--- config.mk ---
export PLATFORM = asap7
export DESIGN_NAME = alu_operand_regfile
export DESIGN_NICKNAME = d
export VERILOG_FILES = /design/src/rtl/alu_operand_regfile_pkg.sv /design/src/rtl/alu_operand_regfile_regfile_bank.sv /design/src/rtl/alu_operand_regfile.sv
export SDC_FILE = /design/constraint.sdc
export NUM_CORES = 2
export LEC_CHECK = 0
export ABC_CLOCK_PERIOD_IN_PS = 619
export BUFFER_PORTS_ARGS = -buffer_cell BUFx3_ASAP7_75t_R
export CAP_MARGIN = 30
export CORE_AREA = 1 1 47.8 48
export CORNER = TC
export CTS_BUF_LIST = BUFx4_ASAP7_75t_R BUFx8_ASAP7_75t_R
export DETAILED_ROUTE_END_ITERATION = 8
export DIE_AREA = 0 0 48.8 49
export HOLD_SLACK_MARGIN = 6.0
export SYNTH_ARGS = -nofsm -noshare
export SYNTH_HDL_FRONTEND = slang
export SYNTH_HIERARCHICAL = 1
export SYNTH_MINIMUM_KEEP_SIZE = 0
export SYNTH_SLANG_ARGS = --single-unit
--- constraint.sdc ---
# times in ps, capacitances in fF
create_clock -name clk -period 619 [get_ports clk]
set_input_delay 61.9 -clock clk [delete_from_list [all_inputs] [get_ports clk]]
set_output_delay 61.9 -clock clk [all_outputs]
set_load 3 [all_outputs]
--- src/rtl/alu_operand_regfile_pkg.sv ---
// Shared definitions for the ALU operand-issue stage and the ALU itself:
// datapath defaults and the 3-bit command encoding.
package alu_operand_regfile_pkg;

    localparam int ALU_WIDTH = 32;
    localparam int ALU_AW    = 5;
    localparam int ALU_NREGS = 32;

    typedef enum logic [2:0] {
        CMD_ADD  = 3'd0,
        CMD_SUB  = 3'd1,
        CMD_SLT  = 3'd2,
        CMD_XOR  = 3'd3,
        CMD_NAND = 3'd4,
        CMD_AND  = 3'd5,
        CMD_NOR  = 3'd6,
        CMD_OR   = 3'd7
    } alu_cmd_e;

endpackage

--- src/rtl/alu_operand_regfile_regfile_bank.sv ---
// General register storage: one write port, two combinational read ports.
// Register 0 is never written and always reads as zero.
module regfile_bank
    import alu_operand_regfile_pkg::*;
#(
    parameter int WIDTH = ALU_WIDTH,
    parameter int NREGS = ALU_NREGS,
    parameter int AW    = ALU_AW
) (
    input  logic             clk,
    input  logic             rst_n,
    input  logic             wr_en_i,
    input  logic [AW-1:0]    wr_addr_i,
    input  logic [WIDTH-1:0] wr_data_i,
    input  logic [AW-1:0]    rd_a_addr_i,
    output logic [WIDTH-1:0] rd_a_data_o,
    input  logic [AW-1:0]    rd_b_addr_i,
    output logic [WIDTH-1:0] rd_b_data_o
);

    logic [WIDTH-1:0] mem_q [NREGS];

    always_ff @(posedge clk or negedge rst_n) begin
        if (!rst_n) begin
            for (int i = 0; i < NREGS; i++) begin
                mem_q[i] <= '0;
            end
        end else if (wr_en_i && (wr_addr_i != '0)) begin
            mem_q[wr_addr_i] <= wr_data_i;
        end
    end

    // Entry 0 is also cleared at reset, but forcing the read keeps r0 correct
    // even if a future change lets a write slip through.
    always_comb begin
        rd_a_data_o = '0;
        rd_b_data_o = '0;
        if (rd_a_addr_i != '0) rd_a_data_o = mem_q[rd_a_addr_i];
        if (rd_b_addr_i != '0) rd_b_data_o = mem_q[rd_b_addr_i];
    end

endmodule

--- src/rtl/alu_operand_regfile.sv ---
// Operand-issue stage: register file read with write-to-read bypass, feeding
// registered operandA/operandB/command to the ALU one cycle after issue.
module alu_operand_regfile
    import alu_operand_regfile_pkg::*;
#(
    parameter int WIDTH = ALU_WIDTH,
    parameter int NREGS = ALU_NREGS,
    parameter int AW    = ALU_AW
) (
    input  logic             clk,
    input  logic             rst_n,
    input  logic             issue,
    input  logic [AW-1:0]    ra,
    input  logic [AW-1:0]    rb,
    input  logic [2:0]       cmd_in,
    input  logic             wr_en,
    input  logic [AW-1:0]    wr_addr,
    input  logic [WIDTH-1:0] wr_data,
    output logic [WIDTH-1:0] operandA,
    output logic [WIDTH-1:0] operandB,
    output logic [2:0]       command,
    output logic             op_valid
);

    // Valid semantics: op_valid is high for exactly one cycle per issue, the
    // cycle after it; there is no ready, the ALU always accepts the operands.
    logic [WIDTH-1:0] bank_a, bank_b;
    logic [WIDTH-1:0] operand_a_d, operand_b_d;
    logic [WIDTH-1:0] operand_a_q, operand_b_q;
    logic [2:0]       command_d, command_q;
    logic             op_valid_d, op_valid_q;

    regfile_bank #(
        .WIDTH (WIDTH),
        .NREGS (NREGS),
        .AW    (AW)
    ) u_bank (
        .clk         (clk),
        .rst_n       (rst_n),
        .wr_en_i     (wr_en),
        .wr_addr_i   (wr_addr),
        .wr_data_i   (wr_data),
        .rd_a_addr_i (ra),
        .rd_a_data_o (bank_a),
        .rd_b_addr_i (rb),
        .rd_b_data_o (bank_b)
    );

    // A same-cycle write to the read register wins over stored contents;
    // r0 is excluded so a dropped write to r0 can never leak through.
    always_comb begin
        operand_a_d = operand_a_q;
        operand_b_d = operand_b_q;
        command_d   = command_q;
        op_valid_d  = 1'b0;
        if (issue) begin
            operand_a_d = (wr_en && (wr_addr == ra) && (ra != '0)) ? wr_data : bank_a;
            operand_b_d = (wr_en && (wr_addr == rb) && (rb != '0)) ? wr_data : bank_b;
            command_d   = cmd_in;
            op_valid_d  = 1'b1;
        end
    end

    always_ff @(posedge clk or negedge rst_n) begin
        if (!rst_n) begin
            operand_a_q <= '0;
            operand_b_q <= '0;
            command_q   <= CMD_ADD;
            op_valid_q  <= 1'b0;
        end else begin
            operand_a_q <= operand_a_d;
            operand_b_q <= operand_b_d;
            command_q   <= command_d;
            op_valid_q  <= op_valid_d;
        end
    end

    assign operandA = operand_a_q;
    assign operandB = operand_b_q;
    assign command  = command_q;
    assign op_valid = op_valid_q;

endmodule
==> results <==
- For this run, design rule violations remaining after detail routing come to 0.
- The fraction of the mapped netlist area in simple logic gates is a little under a quarter.
- The max capacitance violation total is 0.
- The repair_antennas step left the layout with diodes totalling 0.
- The via count of the first global-routing pass came to 64220.
- The relative slew slack is -15.93%.
- The worst vdd rail ir drop is approximately 2.5 mV.
- The number of hold buffers added after CTS was between 40 and 50.
- By area, the combinational part of the netlist is dominated by compound AO/OA/AOI/OAI gates.
- In this run the deepest clock path goes through 3 buffers.
- The fmax is approximately 2200 MHz.
- Summing the areas of all compound-gate instances in the mapped netlist gives ~28% of the synthesized area.
- In this run the static leakage power is about 670 nW.
- The adder and majority cell fraction of the synthesized area is 0%.
- The multi-input logic area is about 500 um2.
- The HPWL after detailed placement is roughly 20000 um.
- By startpoint and endpoint, the worst setup path is classified as input port to register.
- The arrival time at the worst endpoint is between 500 and 600 ps.
- The share of final-layout standard cells stronger than drive strength 1 is between 20% and 30%.
- At the pin with the least slew margin, the transition time is 371.0 ps.
- The quantity of gates resized following cts is 0.
- The terminus of the critical flop-to-flop path is operandA[0]$_DFFE_PN0P_.
- The largest net degree at the start of global routing is between 100 and 150.
- The average size of a mapped cell is 0.1337 um2.
- The largest total area in the synthesized netlist belongs to DFFASRHQNx1.
- Setup violations remaining at the end of the flow were counted as 0.
- The worst setup path is launched from an input port.
- Global routing used between 15 and 20% of the available tracks across all layers.
- Setup repair after global routing left no endpoint under its margin.
- The finished layout holds about 8700 standard cells, fillers aside.
- The combined flip-flop and latch cell area is 401.8 um2.
- The worst endpoint required time is 720 ps.
- Detailed routing inserted a total of 78440 vias.
- The final reports fail on max-slew violations.
- Summed over all layers, the routed wires come to between 30000 and 40000 um.
- The floorplan step defined a die boundary enclosing 2391 um2.
- For this block, wires on M2 add up to between 10000 and 15000 um.
- The flip-flop and latch count after synthesis is roughly 1100.
- The number of clock buffers added by TritonCTS is approximately 140.
- The initial core utilization is roughly 45%.
- The number of cells on the worst reg-to-reg path is 7.
- The beginning of the worst register-to-register path is u_bank/mem_q[832]$_DFFE_PN0P_.
- The detailed-routed wire length on M3 is roughly 16000 um.
- The antenna violation net count after detailed routing is 0.
- The H-tree generated during clock tree synthesis spans 4 levels.
- The area growth from synthesis to layout is 7.523%.
- Wire segments on M4 add up to 5196 um in the final route.
- The Yosys step of the flow raised 33 warnings.
- Summing the sequential cell areas from Yosys gives roughly two fifths of the chip area.
- For the final routed database, the setup TNS stands at 0 ps.
- The time the final worst path needs with I/O delays and setup is approximately 460 ps.
- Summing every instance area after synthesis gives between 900 and 1000 um2.
- The clock drives roughly 1100 sinks.
- For this block, the initial DRC count from the detailed router was about 2700.
- The first-pass GRT wire length is approximately 45000 um.
- The final layout contains 8184 nets.
- The kind of end point of the critical path is a register.
- The synthesized netlist cell count is 7330.
- After floorplanning, the core was divided into approximately 170 placement rows.
- After detailed routing, the number of vias per cell comes to between 9 and 10.
- The buffer cell driving the clock tree root is BUFx8.
- The total power divided by cell area is roughly 6500 nW/um2.
- Dividing the detail-routed wire length by the instance count gives 3.793 um.
- Post-CTS timing repair inserted 0 buffers for setup.
- The clock tree from TritonCTS is done.
- Across the routed clock network, the largest skew measured is between 6 and 7 ps.
- During I/O placement, the number of pins put on the boundary was around 120.
- The final critical-path share of the clock period is between 70 and 80%.
- In this run the vertical extent of the chip is 49 um.
- Sorting the synthesized cells by area gives the leading types as DFFASRHQNx1 41%, AO21x1 10%, OA211x2 9.5%, NOR2x1 8.2%, NAND2x1 7.3%.
- In this run, distinct cell masters in the synthesized netlist total 36.
- The xor-xnor portion of the synthesized cell area is less than 1%.
- The path class of the tightest hold or removal check is input port to async pin.
- The final count of hold timing violations was 0.
- The last weighted congestion value of the routability-driven placer is 0.6012.
- The number of cells after detailed placement is between 8000 and 9000.
- The count of input and output buffers is between 100 and 150.
- In this run the worst path has a maximum fanout of 70.
- The floorplan step set the die width to around 49 um.
- The final-layout fill cell count is between 10000 and 15000.
- The core box area is about 2200 um2.
- The run finished, with violations left.
- Summed over all layers, the global routing overflow is 0.
- Clock-pin slew was measured on the worst setup and hold paths at 14 ps.
- After synthesis, the largest area contributor takes up approximately 41% of total cell area.
- The setup slack of the most critical reg-to-reg path is roughly 310 ps.
- The length of the first detailed-routing pass in iterations is 5.
- The count of pins over their slew limit came to just under 80.
- At the later pin of the worst-skew pair, clock insertion delay measures roughly 110 ps.
[registers in the layout (all words and copies together) (netlist names)]
name / flops
operandA: 32
op_valid: 1
u_bank/mem_q: 992
operandB: 32
command: 3
[power breakdown]
part           leakage [nW]  internal, mW  switching [mW]
clock                  48.1          1.07           0.791
combinational           430          1.05           0.986
sequential              193          2.45           0.469
[how the worst max path moves through the flow]
stage          startpoint  cells after the start  slack [ps]                       end
2_1_floorplan       ra[0]                     11         283  operandA[18]$_DFFE_PN0P_
3_3_place_gp        rb[1]                      8         111  operandB[16]$_DFFE_PN0P_
3_5_place_dp        rb[1]                      8         104  operandB[27]$_DFFE_PN0P_
4_1_cts             rb[1]                      8         231  operandB[30]$_DFFE_PN0P_
5_1_grt             rb[0]                      9         197  operandB[17]$_DFFE_PN0P_
6_report            rb[0]                      9         163  operandB[15]$_DFFE_PN0P_
[metrics by stage]
stage	utilization [%]	worst slack, ps	total power, mW	hold WS [ps]	cell area, um2
after floorplan	-	282.7	4.604	40.74	1026
after global placement	46.39	110.8	4.920	70.54	1013
after detailed placement	46.39	103.5	4.937	70.25	1013
after CTS	48.19	230.9	6.783	6.273	1053
after global routing	48.23	196.8	7.004	7.354	1054
final	48.23	162.6	6.823	18.26	1054
[cells by family (layout without fill, tap and decap cells)]
kind of cell / after synthesis / count (layout)
buffers and inverters: 1288 / 1123
other: 2 / 1060
AO/OA/AOI/OAI: 2484 / 2484
XOR/XNOR: 8 / 8
flip-flops: 1060 / 1060
AND/OR/NAND/NOR: 2488 / 2488
[synth_stat cells]
cell type	instances
BUFx3	84
BUFx2	649
OAI22x1	20
AOI211x1	115
OR4x1	84
INVx1	532
BUFx12f	1
OR3x2	2
NOR3x1	2
BUFx4f	9
AO211x2	2
XOR2x2	8
NAND2x2	1
AOI22x1	4
AO33x2	26
OAI21x1	83
AO31x2	52
AOI21x1	3
AND4x1	6
AND3x1	142
AO32x1	1
AO221x1	48
OA221x2	16
OR3x1	141
AOI221x1	31
OA21x2	125
BUFx6f	13
NAND2x1	819
AO21x1	1157
NOR2x1	922
OR2x2	119
TIEHIx1	2
DFFASRHQNx1	1060
OA211x2	801
AND2x2	190
OR5x1	60
[worst max-delay path, cell delays in order]
cell and delay (ps):
BUFx12 30, BUFx24 42, BUFx10 73, OA211x2 64
OR3x1 30, AO33x2 43, OR3x1 33, OR2x2 28
OA211x2 33
[layout by cell type (no fill, tap or decap), drive strengths merged, types with 83 or more instances in the layout]
master | synthesis | routed
OAI21 | 83 | 83
OR4 | 84 | 84
OA21 | 125 | 125
AND3 | 142 | 142
OA211 | 801 | 801
DFFASRHQN | 1060 | 1060
NAND2 | 820 | 820
TIEHI | 2 | 1060
AO21 | 1157 | 1157
NOR2 | 922 | 922
AND2 | 190 | 190
AOI211 | 115 | 115
BUF | 756 | 568
OR3 | 143 | 143
INV | 532 | 555
OR2 | 119 | 119
[routing by layer]
layer | up-vias | share of wire, % | track usage [%]
M1 | 25730 | - | -
M5 | 20 | 2.1 | 2.384
M7 | - | 0.061 | 0.08091
M4 | 554 | 16 | 6.349
M6 | 6 | 0.10 | 0.1282
M2 | 45070 | 34 | 37.21
M3 | 7068 | 48 | 32.06
[cell type report]
cell class / instances / area share, %
flip-flops and latches: 1060 / 38.14
multi-input cells: 4980 / 47.16
tie cells: 1060 / 4.401
well taps: 433 / 1.198
repair buffers: 355 / 3.439
clock inverters: 23 / 0.1453
inverters: 532 / 2.235
clock buffers: 213 / 3.288
No activity file was read; power rests on OpenSTA's default activity.
